### config.mk
export PLATFORM = ihp-sg13g2
export DESIGN_NAME = eth_udp_rx_demux
export DESIGN_NICKNAME = d
export VERILOG_FILES = /design/src/rtl/eth_udp_rx_demux.sv
export SDC_FILE = /design/constraint.sdc
export NUM_CORES = 1
export LEC_CHECK = 0
export BUFFER_PORTS_ARGS = -buffer_cell sg13g2_buf_2
export CAP_MARGIN = 20
export CORE_MARGIN = 20
export CORE_UTILIZATION = 55
export CTS_CLUSTER_DIAMETER = 30
export CTS_CLUSTER_SIZE = 5
export DETAILED_ROUTE_END_ITERATION = 6
export PLACE_DENSITY_LB_ADDON = 0.3
export SLEW_MARGIN = 20
export SYNTH_ARGS = -nofsm -noshare
export SYNTH_HDL_FRONTEND = slang
export SYNTH_SLANG_ARGS = --single-unit
### constraint.sdc
create_clock -name clk -period 2.3 [get_ports clk]
set_input_delay 0.575 -clock clk [delete_from_list [all_inputs] [get_ports clk]]
set_output_delay 0.575 -clock clk [all_outputs]
set_load 0.02 [all_outputs]
### src/rtl/eth_udp_rx_demux.sv
// eth_udp_rx_demux: Ethernet/IPv4/UDP receive parser that demuxes UDP payload onto N_CH port channels.
// Define ETH_RX_VLAN_EN to accept a single 802.1Q tag and report its VLAN ID.
module eth_udp_rx_demux #(
  parameter int N_CH  = 4,
  parameter int CNT_W = 16,
  localparam int CH_W = (N_CH > 1) ? $clog2(N_CH) : 1
) (
  input  logic              clk,
  input  logic              rst_n,
  input  logic [47:0]       i_self_mac,
  input  logic [31:0]       i_self_ip,
  input  logic [N_CH*16-1:0] i_ch_port,
  input  logic [N_CH-1:0]   i_ch_en,
  input  logic [31:0]       i_in_data,
  input  logic              i_in_sop,
  input  logic              i_in_eop,
  input  logic              i_in_vld,
  output logic              o_in_rdy,
  output logic [31:0]       o_out_data,
  output logic              o_out_sop,
  output logic              o_out_eop,
  output logic              o_out_vld,
  output logic [2:0]        o_out_bytes,
  output logic [CH_W-1:0]   o_out_ch,
  output logic              o_out_err,
  output logic [11:0]       o_out_vid,
  input  logic              i_out_rdy,
  output logic [CNT_W-1:0]  o_rx_frames,
  output logic [CNT_W-1:0]  o_drop_cnt
);
  typedef enum logic [2:0] {IDLE, ETH, VLAN, IP, IPOPT, UDP, PAY, DRAIN} state_t;
  state_t          state_q, state_d;
  logic [3:0]      cnt_q, cnt_d, ihl_q, ihl_d;
  logic [15:0]     mac_hi_q, mac_hi_d, rem_q, rem_d;
  logic [CH_W-1:0] ch_q, ch_d, out_ch_q, out_ch_d, idx;
  logic            first_q, first_d;
  logic [31:0]     out_data_q, out_data_d;
  logic            out_sop_q, out_sop_d, out_eop_q, out_eop_d;
  logic            out_vld_q, out_vld_d, out_err_q, out_err_d;
  logic [2:0]      out_bytes_q, out_bytes_d;
  logic [CNT_W-1:0] rx_q, rx_d, drop_q, drop_d;
  logic            xfer, hit, fail, acc, drop, last;
`ifdef ETH_RX_VLAN_EN
  logic [11:0]     vid_q, vid_d, out_vid_q, out_vid_d;
`endif

  assign o_in_rdy = rst_n && (!out_vld_q || i_out_rdy);
  assign xfer     = i_in_vld && o_in_rdy;
  assign last     = rem_q <= 16'd4;

  // lowest enabled channel whose port matches wins
  always_comb begin
    hit = 1'b0;
    idx = '0;
    for (int k = N_CH - 1; k >= 0; k--)
      if (i_ch_en[k] && i_ch_port[16*k +: 16] == i_in_data[15:0]) begin
        hit = 1'b1;
        idx = CH_W'(k);
      end
  end

  always_comb begin
    state_d     = state_q;
    cnt_d       = cnt_q;
    ihl_d       = ihl_q;
    mac_hi_d    = mac_hi_q;
    rem_d       = rem_q;
    ch_d        = ch_q;
    first_d     = first_q;
    out_data_d  = out_data_q;
    out_sop_d   = out_sop_q;
    out_eop_d   = out_eop_q;
    out_err_d   = out_err_q;
    out_bytes_d = out_bytes_q;
    out_ch_d    = out_ch_q;
    out_vld_d   = o_in_rdy ? 1'b0 : out_vld_q;
`ifdef ETH_RX_VLAN_EN
    vid_d       = vid_q;
    out_vid_d   = out_vid_q;
`endif
    fail        = 1'b0;
    acc         = 1'b0;
    drop        = 1'b0;
    if (xfer) begin
      cnt_d = cnt_q + 4'd1;
      case (state_q)
        IDLE: begin
          cnt_d = '0;
          if (i_in_sop) begin
            mac_hi_d = i_in_data[15:0];
            state_d  = i_in_eop ? IDLE : ETH;
            drop     = i_in_eop;
`ifdef ETH_RX_VLAN_EN
            vid_d    = '0;
`endif
          end
        end
        ETH: begin
          if (cnt_q == 4'd0 && !({mac_hi_q, i_in_data} == i_self_mac || {mac_hi_q, i_in_data} == '1))
            fail = 1'b1;
          if (cnt_q == 4'd2) begin
            cnt_d = '0;
            if (i_in_data[15:0] == 16'h0800) state_d = IP;
`ifdef ETH_RX_VLAN_EN
            else if (i_in_data[15:0] == 16'h8100) state_d = VLAN;
`endif
            else fail = 1'b1;
          end
        end
`ifdef ETH_RX_VLAN_EN
        VLAN: begin
          vid_d   = i_in_data[27:16];
          cnt_d   = '0;
          state_d = IP;
          fail    = i_in_data[15:0] != 16'h0800;
        end
`endif
        IP: begin
          if (cnt_q == 4'd0) begin
            ihl_d = i_in_data[27:24];
            fail  = i_in_data[31:28] != 4'd4 || i_in_data[27:24] < 4'd5;
          end
          if (cnt_q == 4'd1) fail = i_in_data[13] || i_in_data[12:0] != 13'd0;
          if (cnt_q == 4'd2) fail = i_in_data[23:16] != 8'd17;
          if (cnt_q == 4'd4) begin
            fail    = i_in_data != i_self_ip;
            state_d = (ihl_q > 4'd5) ? IPOPT : UDP;
            cnt_d   = '0;
          end
        end
        IPOPT: if (cnt_q == ihl_q - 4'd6) begin
          state_d = UDP;
          cnt_d   = '0;
        end
        UDP: begin
          if (cnt_q == 4'd0) begin
            ch_d = idx;
            fail = !hit;
          end else if (i_in_data[31:16] < 16'd8) fail = 1'b1;
          else begin
            acc     = 1'b1;
            rem_d   = i_in_data[31:16] - 16'd8;
            first_d = 1'b1;
            state_d = (i_in_data[31:16] == 16'd8) ? DRAIN : PAY;
            cnt_d   = '0;
          end
        end
        PAY: begin
          out_vld_d   = 1'b1;
          out_data_d  = i_in_data;
          out_sop_d   = first_q;
          out_eop_d   = last || i_in_eop;
          out_err_d   = i_in_eop && !last;
          out_bytes_d = last ? rem_q[2:0] : 3'd4;
          out_ch_d    = ch_q;
`ifdef ETH_RX_VLAN_EN
          out_vid_d   = vid_q;
`endif
          rem_d       = rem_q - 16'd4;
          first_d     = 1'b0;
          state_d     = last ? DRAIN : PAY;
        end
        default: ;
      endcase
      if (fail) begin
        state_d = DRAIN;
        drop    = 1'b1;
      end
      // early eop aborts any frame; only frames not yet accepted count as drops
      if (i_in_eop && state_q != IDLE) begin
        state_d = IDLE;
        drop    = drop || (state_q inside {ETH, VLAN, IP, IPOPT, UDP} && !acc);
      end
    end
    rx_d   = rx_q + CNT_W'(acc);
    drop_d = drop_q + CNT_W'(drop);
  end

  always_ff @(posedge clk) begin
    if (!rst_n) begin
      state_q     <= IDLE;
      cnt_q       <= '0;
      ihl_q       <= '0;
      mac_hi_q    <= '0;
      rem_q       <= '0;
      ch_q        <= '0;
      first_q     <= 1'b0;
      out_data_q  <= '0;
      out_sop_q   <= 1'b0;
      out_eop_q   <= 1'b0;
      out_err_q   <= 1'b0;
      out_vld_q   <= 1'b0;
      out_bytes_q <= '0;
      out_ch_q    <= '0;
      rx_q        <= '0;
      drop_q      <= '0;
`ifdef ETH_RX_VLAN_EN
      vid_q       <= '0;
      out_vid_q   <= '0;
`endif
    end else begin
      state_q     <= state_d;
      cnt_q       <= cnt_d;
      ihl_q       <= ihl_d;
      mac_hi_q    <= mac_hi_d;
      rem_q       <= rem_d;
      ch_q        <= ch_d;
      first_q     <= first_d;
      out_data_q  <= out_data_d;
      out_sop_q   <= out_sop_d;
      out_eop_q   <= out_eop_d;
      out_err_q   <= out_err_d;
      out_vld_q   <= out_vld_d;
      out_bytes_q <= out_bytes_d;
      out_ch_q    <= out_ch_d;
      rx_q        <= rx_d;
      drop_q      <= drop_d;
`ifdef ETH_RX_VLAN_EN
      vid_q       <= vid_d;
      out_vid_q   <= out_vid_d;
`endif
    end
  end

  assign o_out_data  = out_data_q;
  assign o_out_sop   = out_sop_q;
  assign o_out_eop   = out_eop_q;
  assign o_out_vld   = out_vld_q;
  assign o_out_err   = out_err_q;
  assign o_out_bytes = out_bytes_q;
  assign o_out_ch    = out_ch_q;
  assign o_rx_frames = rx_q;
  assign o_drop_cnt  = drop_q;
`ifdef ETH_RX_VLAN_EN
  assign o_out_vid   = out_vid_q;
`else
  assign o_out_vid   = 12'd0;
`endif
endmodule

# == Word-level counts from Yosys, hierarchy flattened ==
# Cells that the tools add are included.
# totals
reg_bits,119
in_bits,186
out_inout_bits,86
# classes
addsub,6
magnitude_cmp,4
n_eq_ne,30
n_mux,60
n_reduce_logical,34
# op_table
operator,count
16-bit equality test,4
48-bit equality test,1
48-bit equality test (second input constant),1
1-bit two-way mux,34
16-bit by 1-bit adder with 16-bit output,2
16-bit two-way mux,2
32-bit inequality test,1
16-bit case mux with 2 select lines,1
3-bit two-way mux,10
4-bit inequality test (second input constant),7
4-bit two-way mux,5
4-bit case mux with 5 select lines,1
3-bit case mux with 6 select lines,1
16-bit by 12-bit equality test with 1-bit output (second input constant),1
16-bit by 4-bit equality test with 1-bit output (second input constant),1
16-bit by 3-bit <= comparator with 1-bit output (second input constant),1
16-bit by 4-bit less-than comparator with 1-bit output (second input constant),1
16-bit by 3-bit subtractor with 16-bit output (second input constant),1
16-bit by 4-bit subtractor with 16-bit output (second input constant),1
13-bit nonzero test,1
1-bit logical AND,10
3-bit equality test (second input constant),3
3-bit AND reduction,3
9-bit AND reduction,1
other kinds (26),40

# == Depth between registers and ports, before layout ==
# Gate-level depths: netlist (run 1).
# depth
ltp_word,16
mapped_depth,12
depth_no_buf,8

# == Worst setup path after synthesis (run 1) ==
# Ideal clock, no wire load.
# synth_path
kind,input -> register
from,input port i_in_data[6]
to,register drop_q[11] (netlist: o_drop_cnt[11])
setup_ps,118
t_arrival_ps,1994
required_time_ps,2182
path_slack_ps,188
cell_stages,11
path_buffers,3
path_cell_list,buf_8 > nor4_1 > nand4_1 > nand2b_1 > and4_1 > or4_1 > buf_4 > nor4_2 > buf_8 > nor3_1 > mux2_1
# synth_via
elab_chain_cells,16
# synth_rtl
item,line_no,rtl
"start, declared",14,"input logic [31:0] i_in_data,"
16-bit equality test,56,if (i_ch_en[k] && i_ch_port[16*k +: 16] == i_in_data[15:0]) begin
1-bit logical AND,56,
1-bit two-way mux (4 in series),56,
1-bit logical NOT,138,fail = !hit;
1-bit two-way mux,136,if (cnt_q == 4'd0) begin
1-bit case mux with 3 select lines (*),86,case (state_q)
1-bit two-way mux (*),84,if (xfer) begin
1-bit two-way mux (*),165,if (fail) begin
1-bit two-way mux (*),84,
1-bit logical OR,172,"drop = drop || (state_q inside {ETH, VLAN, IP, IPOPT, UDP} && !acc);"
1-bit two-way mux (*),170,if (i_in_eop && state_q != IDLE) begin
1-bit two-way mux (*),84,
16-bit by 1-bit adder with 16-bit output (*),176,drop_d = drop_q + CNT_W'(drop);
"end signal, assigned",217,drop_q <= drop_d;
"end, declared",41,"logic [CNT_W-1:0] rx_q, rx_d, drop_q, drop_d;"
# Every way passes the cells marked *; elsewhere a longest branch is shown, timed or not. The select of a mux whose other input is x is not followed.
# A chain may end at the register's enable or synchronous reset.

# == Worst setup path after layout (run 1) ==
# layout_path
from,input port i_in_data[15]
to,register drop_q[2] (netlist: o_drop_cnt[2])
# The elaborated chain is that of the path after synthesis.

==> results of run 1 <==
-- cell families after synthesis --
kind of cell | count (synthesis)
buf+inv | 121
flops | 119
compound gates | 159
mux | 11
xor+xnor | 172
simple gates | 455
other cells | 2
-- per-layer routing --
| metal | global-route usage, % | routed length, um | vias up |
|---|---|---|---|
| Metal3 | 20.41 | 18650 | 334 |
| Metal2 | 32.95 | 22060 | 4033 |
| Metal4 | 0.5788 | 2193 | 4 |
| Metal5 | 0 | 36 | - |
| Metal1 | - | - | 4390 |
-- cells in the mapped netlist, types with 21 or more instances --
master,instances
and2_1,21
nand2_1,130
nand4_1,56
nor4_1,27
nor3_1,35
buf_8,31
xnor2_1,159
nand2b_1,40
a21oi_1,88
nand3_1,25
o21ai_1,45
nor2_1,71
dfrbpq_1,119
buf_1,56
-- worst min-delay path: stages (launching register included) --
cell,delay (ns)
dfrbpq_1,0.17
nand2_1,0.04
a21oi_1,0.05
-- metrics by stage --
step / area (um2) / setup TNS, ns / total power (uW) / worst slack [ns] / hold WS (ns)
4_1_cts: 20050 / 0 / 6722 / 0.2399 / 0.2977
3_3_place_gp: 18500 / -1.571 / 3801 / -0.1330 / 0.2863
3_5_place_dp: 18500 / -1.676 / 3818 / -0.1420 / 0.2912
6_report: 20050 / 0 / 6739 / 0.2096 / 0.2945
2_1_floorplan: 16530 / 0 / 3589 / 0.1880 / 0.2712
5_1_grt: 20050 / 0 / 6934 / 0.1065 / 0.3043
-- registers in the layout, summed over array words and instances, names as in the netlist --
name / count
ch_q: 2
cnt_q: 4
first_q: 1
ihl_q: 4
mac_hi_q: 16
o_drop_cnt: 16
o_out_bytes: 3
o_out_ch: 2
o_out_data: 32
o_out_eop: 1
o_out_err: 1
o_out_sop: 1
o_out_vld: 1
o_rx_frames: 16
rem_q: 16
state_q: 3
-- worst max-delay path by stage --
stage                     depth (start not counted)  slack, ns           from              to
after global placement                           12      -0.13  i_in_data[15]   o_drop_cnt[2]
after floorplan                                  11       0.19   i_in_data[6]  o_drop_cnt[11]
after CTS                                        12       0.24  i_in_data[15]   o_drop_cnt[2]
after global routing                             12       0.11  i_in_data[12]   o_drop_cnt[2]
final                                            12       0.21  i_in_data[15]   o_drop_cnt[2]
after detailed placement                         12      -0.14  i_in_data[15]   o_drop_cnt[2]
-- power by group --
| group | switching, uW | total (uW) | internal, uW |
|---|---|---|---|
| registers | 41.1 | 2920 | 2880 |
| clock network | 839 | 2910 | 2070 |
| logic | 501 | 913 | 411 |
-- cell type report --
class / count / area share (%)
clock inverters: 9 / 0.2443
tie cells: 131 / 4.741
clock buffers: 49 / 7.500
flip-flops and latches: 119 / 29.07
multi-input cells: 797 / 41.34
inverters: 17 / 0.4795
repair buffers: 380 / 16.63
==> impl_metrics.toml, run 1 <==
[status]
status = "finished, violations left"
violations = "fanout limit"

[clock_tree]
cts_resized = 0
cts_buffers = 49
root_buffer = "buf_8"
post-cts-setup-buffers = 0
hold_buffers = 0
cts_tree = "done"
insertion_delay_ns = 0.37
clkSinkCount = 119
htree_levels = 5
clk_pin_slew_ns = 0.02
max-clock-path-buffers = 3

[sta]
maxSlewHeadroom_pct = 86.32
finalHoldViolations = 0
drv_slew = 0
setup_viol = 0
achievable-frequency_ghz = 0.4784
grt_setup_unrepaired = "no"
period_share_pct = 90.89
worst_pin_slew_ns = 0.3430
fin_crit_ns = 2.090
drv_fanout = 1
fin_skew_ns = 0.01016

[setup_path]
r2r-start = "state_q[1]"
crit_path_start_kind = "input pin"
critPathBufInv = 4
rr_endpoint = "o_rx_frames[8]"
cp-end-kind = "flop"
cpMaxStageDelayCell = "or4_1"
path_delay_family = "simple AND/OR/NAND/NOR gates"
path_cells = "buf_2, buf_1, xnor2_1, nand4_1, nor4_1, a21oi_1, or4_1, nor4_2, buf_8, buf_2, o21ai_1, a21oi_1"
critPathArrivalTime_ns = 2.33
rr_worst_depth = 9
required_ns = 2.54
worstSetupPathType = "in -> reg"
r2r_slack_ns = 0.40
slowest_delay_ns = 0.27
cp_max_fo = 8

[synth]
synth_comb_area_leader = "simple AND/OR/NAND/NOR gates"
synthTopCellsByArea = "dfrbpq_1, xnor2_1, nand2_1, a21oi_1, buf_8"
muxShareOfSynthArea_pct = 1.291
yosys.area.top_type = "dfrbpq_1"
ys_types = 41
synth_ff_type = "dfrbpq_1"
syn_avg_cell_area_um2 = 15.01
synth_top_area_share_pct = 37.38
synth_area_um2 = 15600
yosysWarnings = 1
synthXorXnorAreaFrac_pct = 16.01
synth_compound_area_share_pct = 9.710
synth-seq-area-share_pct = 37.38
synth-simple-area-share_pct = 26.14
ys_ff_latch = 119
syn-instance-count = 1039

[global_route]
gr-total-overflow = 0
grt_max_degree = 17
first_global_vias = 8786
antenna_found_initial = 0
grt_pass1_wl_mm = 63.47
track_usage_pct = 13.13

[routing]
drc = 0
vias_per_cell = 5.833
wl_per_cell_um = 28.59
finalWirelength_mm = 42.94
drt_first_pass_iters = 4
antenna_left = 0
vias = 8761
drtIter0Drc = 653

[cells_and_area]
final_cell_mix = "buf_2, xnor2_1, nand2_1"
post-route-util_pct = 73.44
stdcell_count = 1502
multi_input_area_um2 = 8290
drive_gt1_share_pct = 22.44
layout_commonest_cell = "buf_2"
synthToLayoutAreaGrowth_pct = 28.58
seq_area_um2 = 5830
fill_cells = 1329
fin_nets = 1681
antenna_cells = 0

[min_path]
min-delay-start = "o_out_data[30]"
hold_depth = 2
hold_class = "reg -> reg"
min_to = "o_out_data[30]"

[floorplan]
num_rows = 43
ios = 272
die_x_um = 208.4
dieHeight_um = 208.4
dieArea_um2 = 43430
taps = 0
initial_core_util_pct = 57.12
coreArea_um2 = 27310

[place]
finalWeightedCongestion = 0.5867
dp_hpwl_mm = 34.80
post-place-cells = 1444
port_buffers = 259

[flow_run]
drv_cap = 0

[power]
ir_drop_mv = 9.605
power_density_nw_per_um2 = 336.0
p_leak_uw = 0.5723
Note: power is estimated with default switching activity, not from simulation.
==> inputs of run 2 (changes only) <==
- CORE_ASPECT_RATIO: not set -> 0.5
==> run 2 against run 1 <==
  * The flow still finishes with violations (fanout limit)
  * Core utilization is 2.5 points higher
  * Largest cell class unchanged
  * Final area increased by 2.0%
  * Final cell count is 2.7% higher
  * Die area grew 1.9%
  * Combinational power up 2%
  * Largest power group unchanged
  * Critical path type unchanged
  * Register-to-register slack worse by 0.24 ns
  * First-iteration DRC count grew 37%
==> impl_metrics.toml, run 2 (synthesis gave the netlist of run 1 again) <==
[routing]
drc = 0
drt_first_pass_iters = 5
vias_per_cell = 6.040
vias = 9320
wl_per_cell_um = 29.94
antenna_left = 0
drtIter0Drc = 892
finalWirelength_mm = 46.20

[min_path]
hold_class = "reg -> reg"
min-delay-start = "o_out_bytes[1]"
min_to = "o_out_bytes[1]"
hold_depth = 2

[sta]
worst_pin_slew_ns = 0.3296
setup_viol = 0
period_share_pct = 96.19
fin_crit_ns = 2.212
maxSlewHeadroom_pct = 86.85
achievable-frequency_ghz = 0.4520
fin_skew_ns = 0.005765
drv_fanout = 1
finalHoldViolations = 0
grt_setup_unrepaired = "no"
holdWs_ns = 0.2948
drv_slew = 0
fin_tns_setup_ns = 0

[global_route]
grt_pass1_wl_mm = 68.10
first_global_vias = 9083
antenna_found_initial = 0
gr-total-overflow = 0
grt_max_degree = 17
track_usage_pct = 13.39

[clock_tree]
hold_buffers = 0
htree_levels = 5
insertion_delay_ns = 0.36
clk_pin_slew_ns = 0.02
clkSinkCount = 119
cts_tree = "done"
max-clock-path-buffers = 3
root_buffer = "buf_8"
post-cts-setup-buffers = 0
cts_buffers = 49
cts_resized = 0

[floorplan]
die_x_um = 278.2
initial_core_util_pct = 57.89
taps = 0
num_rows = 30
ios = 272
coreArea_um2 = 26940
dieHeight_um = 159.1
dieArea_um2 = 44250

[cells_and_area]
drive_gt1_share_pct = 23.14
fin_nets = 1722
stdcell_count = 1543
design_area_um2 = 20460
synthToLayoutAreaGrowth_pct = 31.20
final_cell_mix = "buf_2, xnor2_1, nand2_1"
post-route-util_pct = 75.95
layout_commonest_cell = "buf_2"
antenna_cells = 0
largest_reg_flops = 32

[setup_path]
cp-end-kind = "flop"
rr_endpoint = "o_rx_frames[15]"
path_delay_family = "simple AND/OR/NAND/NOR gates"
required_ns = 2.54
critPathArrivalTime_ns = 2.45
critPathMostFrequentCell = "buf_1"
worstSetupPathType = "in -> reg"
cp_max_fo = 8
cpMaxStageDelayCell = "nor4_2"
r2r_slack_ns = 0.16
slowest_delay_ns = 0.26
r2r-start = "state_q[2]"
path_cells = "buf_2, buf_1, xnor2_1, nand4_1, nor4_1, buf_1, a22oi_1, and3_1, nor4_2, buf_8, buf_1, or3_1, a21oi_1"
rr_worst_depth = 10
crit_path_start_kind = "input pin"
critPathBufInv = 5

[status]
violations = "fanout limit"
status = "finished, violations left"

[power]
p_leak_uw = 0.5433
ir_drop_mv = 4.868
power_density_nw_per_um2 = 330.2

[place]
post-place-cells = 1485
port_buffers = 259
dp_hpwl_mm = 37.64
finalWeightedCongestion = 0.5619
placed_cell_area_um2 = 18910

[flow_run]
drv_cap = 0
run 2: how the worst max path moves through the flow:
| stage | from | to | slack [ns] | cells past startpoint |
|---|---|---|---|---|
| 3_5_place_dp | i_in_data[11] | o_drop_cnt[2] | -0.19 | 13 |
| 2_1_floorplan | i_in_data[6] | o_drop_cnt[11] | 0.19 | 11 |
| 5_1_grt | i_in_data[11] | o_drop_cnt[2] | 0.02 | 13 |
| 6_report | i_in_data[11] | o_drop_cnt[2] | 0.09 | 13 |
| 3_3_place_gp | i_in_data[12] | o_drop_cnt[2] | -0.12 | 12 |
| 4_1_cts | i_in_data[11] | o_drop_cnt[2] | 0.19 | 13 |
run 2: cell type report:
type	instances	area (um2)
Fill cell	1215	6481
Inverter	17	96.16
Multi-Input combinational cell	797	8290
Tie cell	131	950.7
Timing Repair Buffer	421	3743
Sequential cell	119	5830
Clock buffer	49	1504
Clock inverter	9	48.99
run 2: tightest hold or removal path, stage by stage (launching register included):
cell and delay, ns:
dfrbpq_1 0.17, nand2_1 0.04, a21oi_1 0.05
run 2: layer usage:
layer / GRT usage (%) / vias to the layer above / wire length [um]
Metal5: 0.1397 / - / 175
Metal4: 1.442 / 12 / 4029
Metal3: 18.45 / 555 / 17220
Metal2: 35.47 / 4285 / 24780
Metal1: - / 4468 / -
run 2: power breakdown:
group	switching [uW]	total (uW)	internal [uW]
registers	42.0	2920	2880
logic	526	929	402
clock network	842	2910	2070
run 2: through the flow:
step	setup WS, ns	power, uW
global placement	-0.1162	3793
floorplan	0.1880	3589
global route	0.02426	6942
finish	0.08768	6757
CTS	0.1860	6738
detailed placement	-0.1908	3820
==> inputs of run 3 (changes only) <==
- BUFFER_PORTS_ARGS: -buffer_cell sg13g2_buf_2 -> -buffer_cell sg13g2_buf_4
==> run 3 against run 2 <==
  * The run still ends with fanout limit unresolved
  * Total power increased by 2.4%
  * Critical path depth unchanged
  * Maximum frequency increased by 4.0%
  * Critical endpoint unchanged
  * Largest power group is now clock
==> impl_metrics.toml, run 3 (synthesis gave the netlist of run 1 again) <==
[routing]
wl_metal2_mm = 26.02
vias = 9310
antenna_left = 0
finalWirelength_mm = 48.64
vias_per_cell = 6.223
drtIter0Drc = 916
drt_first_pass_iters = 5
wl_metal4_mm = 4.477
route.metal3.wl_mm = 18.02
wl_per_cell_um = 32.51
drc = 0

[min_path]
hold_depth = 2
hold_class = "reg -> reg"
min-delay-start = "o_out_data[5]"
min_to = "o_out_data[5]"

[global_route]
gr-total-overflow = 0
first_global_vias = 8920
grt_max_degree = 17
grt_pass1_wl_mm = 71.29
antenna_found_initial = 0
track_usage_pct = 14.17

[sta]
grt_setup_unrepaired = "no"
period_share_pct = 92.45
drv_slew = 0
fin_skew_ns = 0.01577
setup_viol = 0
achievable-frequency_ghz = 0.4703
fin_crit_ns = 2.126
finalHoldViolations = 0
worst_pin_slew_ns = 0.4291
drv_fanout = 1
maxSlewHeadroom_pct = 82.89

[floorplan]
coreArea_um2 = 26940
num_rows = 30
die_x_um = 278.2
dieArea_um2 = 44250
initial_core_util_pct = 57.89
ios = 272
taps = 0
dieHeight_um = 159.1

[setup_path]
critPathMostFrequentCell = "buf_2"
crit_path_start_kind = "input pin"
path_cells = "buf_4, buf_2, xnor2_1, nand4_1, nor4_1, buf_1, a22oi_1, and3_1, nor4_2, buf_8, buf_2, o21ai_1, a21oi_1"
slowest_delay_ns = 0.23
r2r-start = "state_q[2]"
critPathArrivalTime_ns = 2.37
cp_max_fo = 8
r2r_slack_ns = 0.34
cpMaxStageDelayCell = "nor4_2"
worstSetupPathType = "in -> reg"
rr_endpoint = "rem_q[4]"
cp-end-kind = "flop"
required_ns = 2.54
rr_worst_depth = 10

[clock_tree]
clkSinkCount = 119
cts_resized = 0
post-cts-setup-buffers = 0
hold_buffers = 0
clk_pin_slew_ns = 0.02
max-clock-path-buffers = 3
root_buffer = "buf_8"
cts_tree = "done"
htree_levels = 5
cts_buffers = 49
insertion_delay_ns = 0.38

[status]
status = "finished, violations left"
violations = "fanout limit"

[cells_and_area]
fin_nets = 1675
synthToLayoutAreaGrowth_pct = 37.33
drive_gt1_share_pct = 22.79
antenna_cells = 0
design_area_um2 = 21420
stdcell_count = 1496
largest_reg_flops = 32
final_cell_mix = "buf_4, xnor2_1, nand2_1"
layout_commonest_cell = "buf_4"

[power]
power_density_nw_per_um2 = 323.0
p_leak_uw = 0.5356
ir_drop_mv = 20.00

[place]
post-place-cells = 1438
dp_hpwl_mm = 38.11
placed_cell_area_um2 = 19870
finalWeightedCongestion = 0.5670
port_buffers = 259

[flow_run]
drv_cap = 0
==> run 3: layout make-up <==
cell class,instances,area (um2)
Clock inverter,9,48.99
Multi-Input combinational cell,797,8290
Fill cell,1052,5525
Tie cell,131,950.7
Timing Repair Buffer,374,4699
Clock buffer,49,1504
Inverter,17,96.16
Sequential cell,119,5830
==> run 3: worst max-delay path by stage <==
stage / end / startpoint / slack, ns
after detailed placement: o_drop_cnt[2] / i_in_data[6] / -0.07
after global placement: o_drop_cnt[2] / i_in_data[3] / -0.02
after floorplan: o_drop_cnt[11] / i_in_data[6] / 0.19
final: o_drop_cnt[2] / i_in_data[6] / 0.17
after global routing: o_drop_cnt[2] / i_in_data[6] / 0.09
after CTS: o_drop_cnt[2] / i_in_data[6] / 0.25
==> run 3: per-layer routing <==
metal | vias up | share of wire [%] | GRT usage (%)
Metal1 | 4374 | - | -
Metal2 | 4324 | 53 | 38.32
Metal3 | 596 | 37 | 19.15
Metal4 | 16 | 9.2 | 1.413
Metal5 | - | 0.27 | 0
==> run 3: power breakdown <==
| group | total (uW) | switching, uW | internal (uW) |
|---|---|---|---|
| sequential | 2910 | 34.9 | 2870 |
| combinational | 1040 | 557 | 485 |
| clock | 2970 | 896 | 2070 |
| total | 6920 | 1490 | 5430 |
==> run 3: critical path: cells and delay by family <==
| family | cells | cell delay (ns) |
|---|---|---|
| AND/OR/NAND/NOR | 4 | 0.75 |
| buffers and inverters | 5 | 0.62 |
| AO/OA/AOI/OAI | 3 | 0.28 |
| XOR/XNOR | 1 | 0.12 |
==> run 3: metrics by stage <==
step | hold slack, ns | setup TNS, ns | setup WS [ns] | power, uW | utilization (%)
after floorplan | 0.2712 | 0 | 0.1880 | 3589 | -
after global placement | 0.2840 | -0.02981 | -0.02026 | 3881 | 73.73
after detailed placement | 0.2952 | -0.4333 | -0.06948 | 3914 | 73.73
after CTS | 0.3032 | 0 | 0.2508 | 6879 | 79.49
after global routing | 0.3136 | 0 | 0.09082 | 7087 | 79.49
final | 0.3000 | 0 | 0.1736 | 6919 | 79.49
